<file path="src/rtl/pool_window_gen.sv">
// 2x2 stride-2 window generator for a max-pooling stage: buffers the even row,
// pairs it with the odd row and presents one registered window per 2x2 block.
module pool_window_gen #(
    parameter int DATA_WIDTH = 16,
    parameter int IMG_WIDTH  = 28,
    parameter int IMG_HEIGHT = 28
) (
    input  logic                  clk,
    input  logic                  reset,
    input  logic                  in_valid,
    input  logic [DATA_WIDTH-1:0] in_data,
    output logic [DATA_WIDTH-1:0] n1,
    output logic [DATA_WIDTH-1:0] n2,
    output logic [DATA_WIDTH-1:0] n3,
    output logic [DATA_WIDTH-1:0] n4,
    output logic                  out_valid,
    output logic                  frame_done
);

    localparam int CW = (IMG_WIDTH  > 1) ? $clog2(IMG_WIDTH)  : 1;
    localparam int RW = (IMG_HEIGHT > 1) ? $clog2(IMG_HEIGHT) : 1;
    localparam logic [CW-1:0] COL_LAST = CW'(IMG_WIDTH - 1);
    localparam logic [RW-1:0] ROW_LAST = RW'(IMG_HEIGHT - 1);

    logic [CW-1:0]         col_q, col_d;
    logic [RW-1:0]         row_q, row_d;
    logic [DATA_WIDTH-1:0] hold_q;
    logic [DATA_WIDTH-1:0] n1_q, n2_q, n3_q, n4_q;
    logic                  out_valid_q, frame_done_q;
    logic [DATA_WIDTH-1:0] line_q [IMG_WIDTH];

    logic                  accept;
    logic                  win_d;
    logic                  last_d;
    logic [CW-1:0]         col_left;

    assign accept   = in_valid && !reset;
    assign col_left = col_q - CW'(1);

    always_comb begin
        col_d  = col_q;
        row_d  = row_q;
        win_d  = accept && row_q[0] && col_q[0];
        last_d = (row_q == ROW_LAST) && (col_q == COL_LAST);
        if (accept) begin
            if (col_q == COL_LAST) begin
                col_d = '0;
                row_d = (row_q == ROW_LAST) ? '0 : row_q + RW'(1);
            end else begin
                col_d = col_q + CW'(1);
            end
        end
    end

    always_ff @(posedge clk) begin
        if (reset) begin
            col_q        <= '0;
            row_q        <= '0;
            hold_q       <= '0;
            n1_q         <= '0;
            n2_q         <= '0;
            n3_q         <= '0;
            n4_q         <= '0;
            out_valid_q  <= 1'b0;
            frame_done_q <= 1'b0;
        end else begin
            col_q        <= col_d;
            row_q        <= row_d;
            out_valid_q  <= win_d;
            frame_done_q <= win_d && last_d;
            if (accept && row_q[0] && !col_q[0]) begin
                hold_q <= in_data;
            end
            if (win_d) begin
                n1_q <= line_q[col_left];
                n2_q <= line_q[col_q];
                n3_q <= hold_q;
                n4_q <= in_data;
            end
        end
    end

    // Line buffer holds only the even row; contents are don't-care after reset.
    always_ff @(posedge clk) begin
        if (accept && !row_q[0]) begin
            line_q[col_q] <= in_data;
        end
    end

    assign n1         = n1_q;
    assign n2         = n2_q;
    assign n3         = n3_q;
    assign n4         = n4_q;
    assign out_valid  = out_valid_q;
    assign frame_done = frame_done_q;

endmodule
</file>
<file path="config.mk">
export PLATFORM = asap7
export DESIGN_NAME = pool_window_gen
export DESIGN_NICKNAME = d
export VERILOG_FILES = /design/src/rtl/pool_window_gen.sv
export SDC_FILE = /design/constraint.sdc
export NUM_CORES = 1
export LEC_CHECK = 0
export BUFFER_PORTS_ARGS = -buffer_cell BUFx2_ASAP7_75t_R
export CAP_MARGIN = 25
export CORE_ASPECT_RATIO = 2
export CORE_MARGIN = 2
export CORE_UTILIZATION = 56
export CORNER = BC
export CTS_CLUSTER_SIZE = 25
export DETAILED_ROUTE_END_ITERATION = 8
export GPL_TIMING_DRIVEN = 0
export PLACE_DENSITY = 0.85
export SLEW_MARGIN = 0
export SYNTH_ARGS = -nofsm -noshare
export SYNTH_HDL_FRONTEND = slang
export SYNTH_SLANG_ARGS = --single-unit
export TNS_END_PERCENT = 10
</file>
<file path="constraint.sdc">
# times in ps, capacitances in fF
create_clock -name clk -period 290 [get_ports clk]
set_input_delay 58 -clock clk [delete_from_list [all_inputs] [get_ports clk]]
set_output_delay 58 -clock clk [all_outputs]
set_load 0.5 [all_outputs]
</file>
After elaboration in Yosys (flattened, before gate mapping):

Memory sizes are Yosys's and may differ from the RTL's. A register that Yosys moved wholly into a read port is not among the register bits.
Cells that the tools add are included.

* flip-flop bits (word level): 60
* bits in writable memories: 448
* input bits: 19
* output and inout port bits: 66
* word-level logic and storage cells: 28
* memories kept: 1

* $add $sub $neg: 3
* eq/ne operators: 2
* mux-type cells: 4
* reductions and logical operators: 11

Memories
* line_q: depth 28, width 16, read ports 2, clocked after memory_dff 2, wr ports 1, line 30 `logic [DATA_WIDTH-1:0] line_q [IMG_WIDTH];`

Operator list (count)
* 5-bit by 1-bit adder with 5-bit output (second input constant): 2
* 5-bit equality test (second input constant): 2
* 5-bit 2-to-1 mux: 2
* 1-bit logical AND: 7
* 5-bit by 1-bit subtractor with 5-bit output (second input constant): 1
* 1-bit logical NOT: 3
* 1-bit 2-to-1 mux: 2
* 2-bit AND reduction: 1

Depth between registers and ports, before layout:

Gate-level depths: netlist of the first run.

* word-level depth: 5
* depth in mapped cells: 9
* mapped depth without buffers: 6

Least setup slack after synthesis of the first run:

Ideal clock, no wire load.

* path kind: input port to flip-flop
* from: in reset
* to: mem line_q[6][10]
* setup time: 15.1 ps
* arrival time: 215.0 ps
* required time: 274.9 ps
* path slack: 60.0 ps
* stages: 9
* buffers on the path: 3
* cells stage by stage: BUFx6f > INVx4 > AND2x2 > AND4x1 > BUFx3 > NAND2x1 > BUFx3 > NAND2x1 > OA21x2

* longest elaborated chain between the ends: 5

Ends and longest elaborated chain
* start, declared: line 9 `input logic reset,`
* 1-bit logical NOT: line 37 `assign accept = in_valid && !reset;`
* 1-bit logical AND: line 37
* 1-bit logical AND: line 85 `if (accept && !row_q[0]) begin`
* 1-bit 2-to-1 mux: line 85
* 1-bit 2-to-1 mux (not written as such): line 86 `line_q[col_q] <= in_data;`
* end, declared: line 30

Every way passes these cells.

Worst setup path after layout of the first run:

* from: reg col_q[1]
* to: reg n1_q[10], in the netlist n1[10] (read register of line_q)

* longest elaborated chain between the ends: 1

Ends and longest elaborated chain
* start, declared: line 25 `logic [CW-1:0] col_q, col_d;`
* start signal, assigned: line 67 `col_q <= col_d;`
* 5-bit by 1-bit subtractor with 5-bit output: line 38 `assign col_left = col_q - CW'(1);`
* end, declared: line 28 `logic [DATA_WIDTH-1:0] n1_q, n2_q, n3_q, n4_q;`

Every way passes these cells.
A chain may end at the register's enable or synchronous reset.

==> reports/metrics.cfg, run 1 <==
[die]
rows = 139
die_w_um = 22.9
core_sq_um = 707
fp.dieArea_sq_um = 961
chipHeight_um = 41.9
start_util_pct = 56.8
design.portCount = 85

[synthesis]
ys_seq_area_share_pct = 39.2
synth_comb_area_leader = compound AO/OA/AOI/OAI gates
ys_ff_latch = 540
avgSynthCellArea_sq_um = 0.127
synthAdderAreaFrac_pct = 0
synth_compound_area_share_pct = 31.6
netlist_area_sq_um = 402
ys_types = 41
yosys_most_used_dff = DFFHQNx1
synth_warnings = 1
synth-simple-area-share_pct = 20.8
synth_xor_area_share_pct = 0.167
synth_fp_nets = 3197
synth-async-reset-ratio_pct = 0
synthCells = 3178

[critical_path]
r2r_cells = 9
path_class = reg2reg
critPathRequiredTime_ps = 358
worstSetupEndpointType = flip-flop
crit_path_start_kind = flip-flop
crit_fanout = 10
worst_ep_arrival_time_ps = 352

[drt]
vias_per_cell = 9.09
routedWlPerCell_um = 3.88
dr_wl_m3_um = 6890
detail_route.wirelength_um = 13900
wl_m4_um = 1750
drc_errors = 0
first_pass_iters = 5
drtIter0Drc = 864
detail-route-antenna-nets = 0
num_vias = 32500
drt-m2-wl_um = 3280

[global_route]
m3_usage_pct = 35.7
m2_usage_pct = 26.9
overflow = 0
grt_max_degree = 26
grt_most_used_layer = M3
globalRoutem4Util_pct = 3.90
grt_pass1_wl_um = 18700
grt_usage_pct = 16.5
grt_pass1_vias = 27700

[layout]
final_cell_area_sq_um = 424
drive_gt1_share_pct = 39.5
fillCellCount = 3644
num_antenna_cells = 0
area_delta_synth_final_pct = 5.57
final_common_cell = DFFHQNx1
final_cell_mix = DFFHQNx1, NAND2x1, OA21x2, BUFx2, AO21x1
nNetsFinal = 3309

[min_path]
hold_path_depth = 3
hp-class = in2reg

[sta]
rsz0062_at_grt = no
setup_viol = 0
min_period_ps = 284
whs_ps = 2.38
fin_crit_sh_pct = 98.1
fin_setup_tns_ps = 0
skew_ps = 11.4
relSlewSlack_pct = 74.8
worstMarginPinSlew_ps = 80.5
layout_setup_ws_ps = 5.65
final_hold_viol_count = 0
final-max-slew-violation-count = 0
max_freq_mhz = 3520

[place]
io_buffers = 83
globalplace.congestion = 0.775
hpwl_um = 10800
place_area_sq_um = 416
dpl_worst_slack_ps = 18.4

[clocking]
cts_tree = built
postCtsSetupRepairBufs = 0
htreeDepth = 1
clock-sinks = 540
cts-root-buf = BUFx8
cts_resized = 0
clkTransAtPathRegs_ps = 18
cts_inserted_buffers = 25
clockBufferDepth = 3
clk_latency_ps = 81

[power]
irDropWorstVdd_mv = 7.34
p_leak_nw = 306
power_density_nw_per_um2 = 14400

[flow_run]
max_cap_viol_count = 0

[outcome]
outcome = finished clean

cell type report:
class / count / area, sq um / share of cell area, %
inverter: 207 / 9.17 / 2.16
buffer: 304 / 24.2 / 5.70
sequential: 540 / 157 / 37.1
tap: 278 / 8.11 / 1.91
clock buffer: 28 / 8.00 / 1.89
clock inverter: 1 / 0.0729 / 0.0172
multi-input combinational: 2127 / 211 / 49.8
timing repair buffer: 85 / 6.20 / 1.46
report_power, final:
group          internal (W)  total, W  switching [W]
Combinational      0.000542   0.00118       0.000636
Sequential          0.00304   0.00318       0.000139
Clock              0.000786   0.00174       0.000951
timing repair:
item | CTS | global route
hold endpoints to repair | 6 | 0
hold buffers | 2 | 0
endpoints found under the setup margin | 0 | 0
cell families after synthesis:
logic type      count (synthesis)
buf+inv                       511
compound gates               1182
simple gates                  941
flops                         540
xor+xnor                        4
path summary, 6_finish.rpt:
path	start	endpoint	slack, ps
max reg2reg	col_q[1]	n1[10]	6
min	reset	col_q[3]	2
min reg2reg	line_q[14][15]	line_q[14][15]	38
max	col_q[1]	n1[10]	6
registers in the layout, summed over array words and instances, names as in the netlist:
name	cells
line_q	448
hold_q	16
n1	16
n2	16
n3	16
n4	16
col_q	5
row_q	5
frame_done	1
out_valid	1
Yosys cell counts (21+ instances only):
library cell	instances	share of area, %
OA211x2	201	5.8
DFFHQNx1	540	39
INVx1	201	2.2
AOI21x1	34	0.99
BUFx2	214	3.9
OR4x1	21	0.53
AND3x1	28	0.61
AO32x1	57	1.7
NOR2x1	134	2.9
BUFx3	78	1.7
AO22x1	27	0.88
AO221x1	33	1.2
OA21x2	456	12
NAND2x1	522	11
OR3x1	37	0.81
AND2x2	162	3.5
AOI211x1	25	1.1
AO21x1	298	6.5
stage by stage:
step	utilization (%)	power (W)	cells
2_1_floorplan	-	0.00416	3178
3_3_place_gp	58.8	0.00440	3539
3_5_place_dp	58.8	0.00441	3539
4_1_cts	60.0	0.00602	3570
5_1_grt	60.0	0.00613	3570
6_report	60.0	0.00609	3570
per-layer routing:
| metal | vias to the layer above | share of wire (%) |
|---|---|---|
| M7 | - | 0.69 |
| M6 | 15 | 0.22 |
| M5 | 30 | 13 |
| M4 | 796 | 13 |
| M3 | 3408 | 50 |
| M2 | 17100 | 24 |
| M1 | 11100 | - |
worst max-delay path, cell delays in order (launching register included):
cell and delay [ps]:
DFFHQNx1 55, INVx2 13, BUFx3 23, BUFx2 31, BUFx2 37, AND2x2 23
AO32x1 22, AO21x1 20, OAI21x1 14, AO31x2 18
Note: power is estimated with default switching activity, not from simulation.
==> inputs of run 2 (changes only) <==
--- a/config.mk
+++ b/config.mk
@@ -9,12 +9,12 @@
 export CAP_MARGIN = 25
 export CORE_ASPECT_RATIO = 2
 export CORE_MARGIN = 2
-export CORE_UTILIZATION = 56
+export CORE_UTILIZATION = 35
 export CORNER = BC
 export CTS_CLUSTER_SIZE = 25
 export DETAILED_ROUTE_END_ITERATION = 8
 export GPL_TIMING_DRIVEN = 0
-export PLACE_DENSITY = 0.85
+export PLACE_DENSITY = 0.64
 export SLEW_MARGIN = 0
 export SYNTH_ARGS = -nofsm -noshare
 export SYNTH_HDL_FRONTEND = slang
==> constraint.sdc (replaced) <==
# times in ps, capacitances in fF
create_clock -name clk -period 245 [get_ports clk]
set_input_delay 49 -clock clk [delete_from_list [all_inputs] [get_ports clk]]
set_output_delay 49 -clock clk [all_outputs]
set_load 0.5 [all_outputs]
==> reports/metrics.cfg, run 2 (same netlist as run 1, synthesis figures left out) <==
[power]
power_density_nw_per_um2 = 17800  ; +24%
power_w = 0.00776  ; +27%
p_leak_nw = 320  ; +4.6%
irDropWorstVdd_mv = 8.50  ; +16%

[place]
globalplace.congestion = 0.741  ; -4.3%
place_area_sq_um = 418  ; +0.52%
hpwl_um = 12500  ; +16%
io_buffers = 83  ; unchanged

[global_route]
grt_pass1_vias = 27600  ; -0.62%
overflow = 0  ; unchanged
grt_max_degree = 26  ; unchanged
grt_pass1_wl_um = 20900  ; +12%
grt_usage_pct = 12.5  ; -3.9 points

[critical_path]
crit_fanout = 10  ; unchanged
crit_path_top_delay_cell = DFFHQNx2
worst_ep_arrival_time_ps = 333  ; -19 ps
r2r_cells = 9  ; unchanged
critPathRequiredTime_ps = 308  ; -50 ps
crit_path_start_kind = flip-flop
max_stage_delay_ps = 53  ; -2 ps
worstSetupEndpointType = flip-flop
path_class = reg2reg
path_cells = INVx2, BUFx3, BUFx4f, BUFx6f, AND2x2, AO32x1, AO21x1, OAI21x1, AO31x2

[layout]
num_antenna_cells = 0  ; unchanged
largest_register_ffs = 448  ; unchanged
drive_gt1_share_pct = 40.8  ; +1.3 points
regMostFlops = line_q
final_cell_area_sq_um = 436  ; +2.7%
nNetsFinal = 3325  ; +0.48%
final_cell_mix = DFFHQNx1, NAND2x1, OA21x2, AO21x1, BUFx2
area_delta_synth_final_pct = 8.47
final_common_cell = DFFHQNx1

[outcome]
outcome = finished, violations left
violations = setup timing

[sta]
relSlewSlack_pct = 66.9  ; -7.9 points
min_period_ps = 270  ; -14.1 ps
setup_viol = 122  ; +122
skew_ps = 11.6  ; +0.183 ps
max_freq_mhz = 3700  ; +5.2%
final_hold_viol_count = 0  ; unchanged
layout_setup_ws_ps = -25.2  ; -30.9 ps
whs_ps = 6.54  ; +4.16 ps
rsz0062_at_grt = yes
fin_crit_sh_pct = 110  ; +12 points
final-max-slew-violation-count = 0  ; unchanged
worstMarginPinSlew_ps = 106  ; +25.4 ps

[clocking]
clk_latency_ps = 75  ; -5 ps
cts-root-buf = BUFx16f
cts_inserted_buffers = 25  ; unchanged
clock-sinks = 540  ; unchanged
clkTransAtPathRegs_ps = 18  ; about the same
cts_tree = built
clockBufferDepth = 3  ; unchanged
htreeDepth = 1  ; unchanged

[drt]
detail_route.wirelength_um = 15900  ; +15%
vias_per_cell = 8.76  ; -3.6%
routedWlPerCell_um = 4.34  ; +12%
num_vias = 32100  ; -1.1%
drc_errors = 0  ; unchanged
drtIter0Drc = 759  ; -12%
detail-route-antenna-nets = 0  ; unchanged
first_pass_iters = 6  ; +1

[min_path]
hold_path_depth = 4  ; +1
hp-class = in2reg

[die]
fp.dieArea_sq_um = 1450  ; +51%
die_w_um = 28.0  ; +22%
start_util_pct = 35.4  ; -21 points
chipHeight_um = 51.9  ; +24%
rows = 176  ; +27%
core_sq_um = 1130  ; +60%
design.portCount = 85  ; unchanged

[flow_run]
max_cap_viol_count = 0  ; unchanged

==> run 2: cell types whose count changed in the layout (fill, tap and decap cells not counted), moves of 6 or more <==
cell / before / now
BUFx24: 0 / 22
BUFx3: 78 / 85
AO21x1: 298 / 285
AO21x2: 0 / 13
BUFx12f: 1 / 7
BUFx4f: 5 / 31
AND2x2: 162 / 153
AND2x4: 4 / 13
BUFx6f: 7 / 26
BUFx16f: 22 / 3
BUFx2: 300 / 260
==> run 2: worst max-delay path: cells and delay by family, from the launching register on <==
kind	cells	cell delay, ps
flops	1	53
compound gates	4	75
simple gates	1	21
buf+inv	4	84
==> run 2: repair_timing <==
action / in CTS / in global routing
gates cloned: 1 / 0
hold buffers: 4 / 0
endpoints found under the hold margin: 9 / 0
setup endpoints to repair: 337 / 223
gates resized for setup: 115 / 51
setup buffers: 12 / 1
pin swaps: 16 / 10
==> run 2: layout make-up <==
class,instances,area (sq um)
buffer,304,27.7
clock buffer,29,11.0
clock inverter,2,0.219
fill,5508,698
inverter,207,9.19
multi-input combinational,2127,213
sequential,540,157
tap,352,10.3
timing repair buffer,101,7.55
==> run 2: worst paths after layout <==
kind,startpoint,endpoint,slack (ps)
worst max-delay path,col_q[1],n1[11],-25
worst min-delay path,reset,col_q[1],7
worst max register to register,col_q[1],n1[11],-25
worst min register to register,line_q[14][15],line_q[14][15],38
==> run 2: report_power, final <==
group	switching [W]	internal, W
clock network	0.00117	0.00135
registers	0.000170	0.00360
logic	0.000787	0.000678
==> run 2: routing by layer <==
metal / global-route usage, % / vias up / routed length (um)
M5: 9.47 / 32 / 1970
M4: 2.51 / 597 / 1320
M3: 28.3 / 2370 / 8260
M6: 0.0419 / 24 / 6
M7: 1.01 / - / 129
M1: - / 11100 / -
M2: 19.9 / 18000 / 4210
==> run 2: stage by stage <==
step	std cells	setup TNS, ps	setup slack [ps]	utilization [%]
2_1_floorplan	3178	0	22.3	-
3_3_place_gp	3613	-4039	-38.8	36.9
3_5_place_dp	3613	-4212	-37.5	36.9
4_1_cts	3661	-263	-18.1	38.3
5_1_grt	3662	-552	-22.1	38.5
6_report	3662	-804	-25.2	38.5
==> inputs of run 3 (changes only) <==
--- a/config.mk
+++ b/config.mk
@@ -19,4 +19,3 @@
 export SYNTH_ARGS = -nofsm -noshare
 export SYNTH_HDL_FRONTEND = slang
 export SYNTH_SLANG_ARGS = --single-unit
-export TNS_END_PERCENT = 10
==> constraint.sdc (replaced) <==
# times in ps, capacitances in fF
create_clock -name clk -period 245 [get_ports clk]
set_input_delay 12.25 -clock clk [delete_from_list [all_inputs] [get_ports clk]]
set_output_delay 12.25 -clock clk [all_outputs]
set_load 0.5 [all_outputs]
==> reports/metrics.cfg, run 3 (same netlist as run 1, synthesis figures left out) <==
[outcome]
outcome = finished, violations left
violations = setup timing

[critical_path]
worst_ep_arrival_time_ps = 327  ; -7 ps
r2r_setup_slack_ps = -25  ; about the same
crit_fanout = 10  ; unchanged
worstSetupEndpointType = flip-flop
path_class = reg2reg
critPathRequiredTime_ps = 302  ; -7 ps
crit_path_start_kind = flip-flop

[place]
globalplace.congestion = 0.741  ; unchanged
io_buffers = 83  ; unchanged
dpl_worst_slack_ps = -37.5  ; unchanged
place_area_sq_um = 418  ; unchanged
hpwl_um = 12500  ; unchanged

[die]
rows = 176  ; unchanged
die_w_um = 28.0  ; unchanged
chipHeight_um = 51.9  ; unchanged
start_util_pct = 35.4  ; unchanged
design.portCount = 85  ; unchanged
core_sq_um = 1130  ; unchanged
fp.dieArea_sq_um = 1450  ; unchanged

[min_path]
hp-class = in2reg

[clocking]
clockBufferDepth = 3  ; unchanged
cts_tree = built
cts_inserted_buffers = 25  ; unchanged
clkTransAtPathRegs_ps = 19  ; about the same
cts-root-buf = BUFx16f
clock-sinks = 540  ; unchanged
htreeDepth = 1  ; unchanged
clk_latency_ps = 75  ; about the same

[flow_run]
max_cap_viol_count = 0  ; unchanged

[drt]
drtIter0Drc = 736  ; -3.0%
num_vias = 32500  ; +1.1%
detail_route.wirelength_um = 16000  ; +0.49%
wl_m4_um = 1390  ; +5.3%
dr_wl_m3_um = 8340  ; +0.93%
detail-route-antenna-nets = 0  ; unchanged
vias_per_cell = 8.73  ; -0.39%
routedWlPerCell_um = 4.30  ; -1.0%
drc_errors = 0  ; unchanged
drt-m2-wl_um = 4170  ; -0.93%
first_pass_iters = 5  ; -1

[sta]
rsz0062_at_grt = yes
whs_ps = 7.16  ; +0.620 ps
setup_viol = 121  ; -0.82%
fin_crit_sh_pct = 110  ; about the same
worstMarginPinSlew_ps = 105  ; -1.30 ps
final_hold_viol_count = 0  ; unchanged
layout_setup_ws_ps = -25.2  ; +0.0540 ps
max_freq_mhz = 3700  ; about the same
skew_ps = 11.9  ; +0.319 ps
final-max-slew-violation-count = 0  ; unchanged
relSlewSlack_pct = 67.3  ; +0.41 points
fin_setup_tns_ps = -808  ; -4.26 ps
min_period_ps = 270  ; -0.0540 ps

[layout]
regMostFlops = line_q
largest_register_ffs = 448  ; unchanged
num_antenna_cells = 0  ; unchanged
nNetsFinal = 3381  ; +1.7%
final_cell_mix = DFFHQNx1, NAND2x1, OA21x2, BUFx2, AO21x1
area_delta_synth_final_pct = 9.84
final_common_cell = DFFHQNx1
drive_gt1_share_pct = 41.9  ; +1.1 points
fillCellCount = 5506  ; -0.036%
final_cell_area_sq_um = 442  ; +1.3%

[power]
irDropWorstVdd_mv = 8.45  ; -0.52%
power_density_nw_per_um2 = 17600  ; -0.95%
p_leak_nw = 326  ; +1.9%

[global_route]
grt_pass1_wl_um = 21000  ; +0.60%
grt_pass1_vias = 27900  ; +1.1%
grt_usage_pct = 12.6  ; +0.059 points
overflow = 0  ; unchanged
grt_max_degree = 26  ; unchanged

-- run 3: cell count changes in the layout (fill, tap and decap cells not counted), sizes merged --
cell,before,now
BUF,434,490
-- run 3: what timing repair did --
action | in CTS | in global routing
cloned | 1 | 0
endpoints found under the setup margin | 337 | 206
pin swaps | 16 | 11
hold buffers | 56 | 0
setup buffers | 12 | 5
gates resized for setup | 128 | 79
hold endpoints to repair | 346 | 0
-- run 3: through the flow --
stage	power, W	cells	utilization [%]
after floorplan	0.00492	3178	-
after global placement	0.00526	3613	36.9
after detailed placement	0.00526	3613	36.9
after CTS	0.00772	3713	38.7
after global routing	0.00785	3718	38.9
final	0.00778	3718	38.9
-- run 3: layout make-up --
class | instances | area [sq um] | area share [%]
clock inverters | 2 | 0.219 | 0.0495
clock buffers | 29 | 11.0 | 2.48
flip-flops and latches | 540 | 157 | 35.7
plain buffers | 304 | 28.7 | 6.49
multi-input cells | 2127 | 213 | 48.3
inverters | 207 | 9.19 | 2.08
repair buffers | 157 | 11.7 | 2.65
well taps | 352 | 10.3 | 2.32
-- run 3: path summary, 6_finish.rpt --
kind / endpoint / cells after the start / start
min reg2reg: line_q[14][15] / 1 / line_q[14][15]
max reg2reg: n1[12] / 8 / col_q[1]
max: n1[12] / 8 / col_q[1]
min: line_q[5][15] / 5 / in_data[15]
-- run 3: worst max-delay path, stage by stage (launching register included) --
cell,delay [ps]
DFFHQNx2,53
BUFx2,24
BUFx3,26
BUFx3,29
OA21x2,24
AOI211x1,18
OR3x1,26
AO221x1,28
OAI21x1,11
-- run 3: power by group --
| group | leakage, nW | switching (W) | internal, W | total [W] |
|---|---|---|---|---|
| combinational | 238 | 0.000793 | 0.000694 | 0.00149 |
| sequential | 76.6 | 0.000171 | 0.00360 | 0.00377 |
| clock | 11.5 | 0.00117 | 0.00135 | 0.00252 |
-- run 3: routing by layer --
| layer | share of wire (%) | vias up | global-route usage [%] |
|---|---|---|---|
| M7 | 0.46 | - | 0.911 |
| M6 | 0.088 | 14 | 0.0210 |
| M5 | 12 | 26 | 9.57 |
| M4 | 8.7 | 602 | 2.54 |
| M3 | 52 | 2511 | 28.4 |
| M2 | 26 | 18100 | 20.0 |
| M1 | - | 11200 | - |
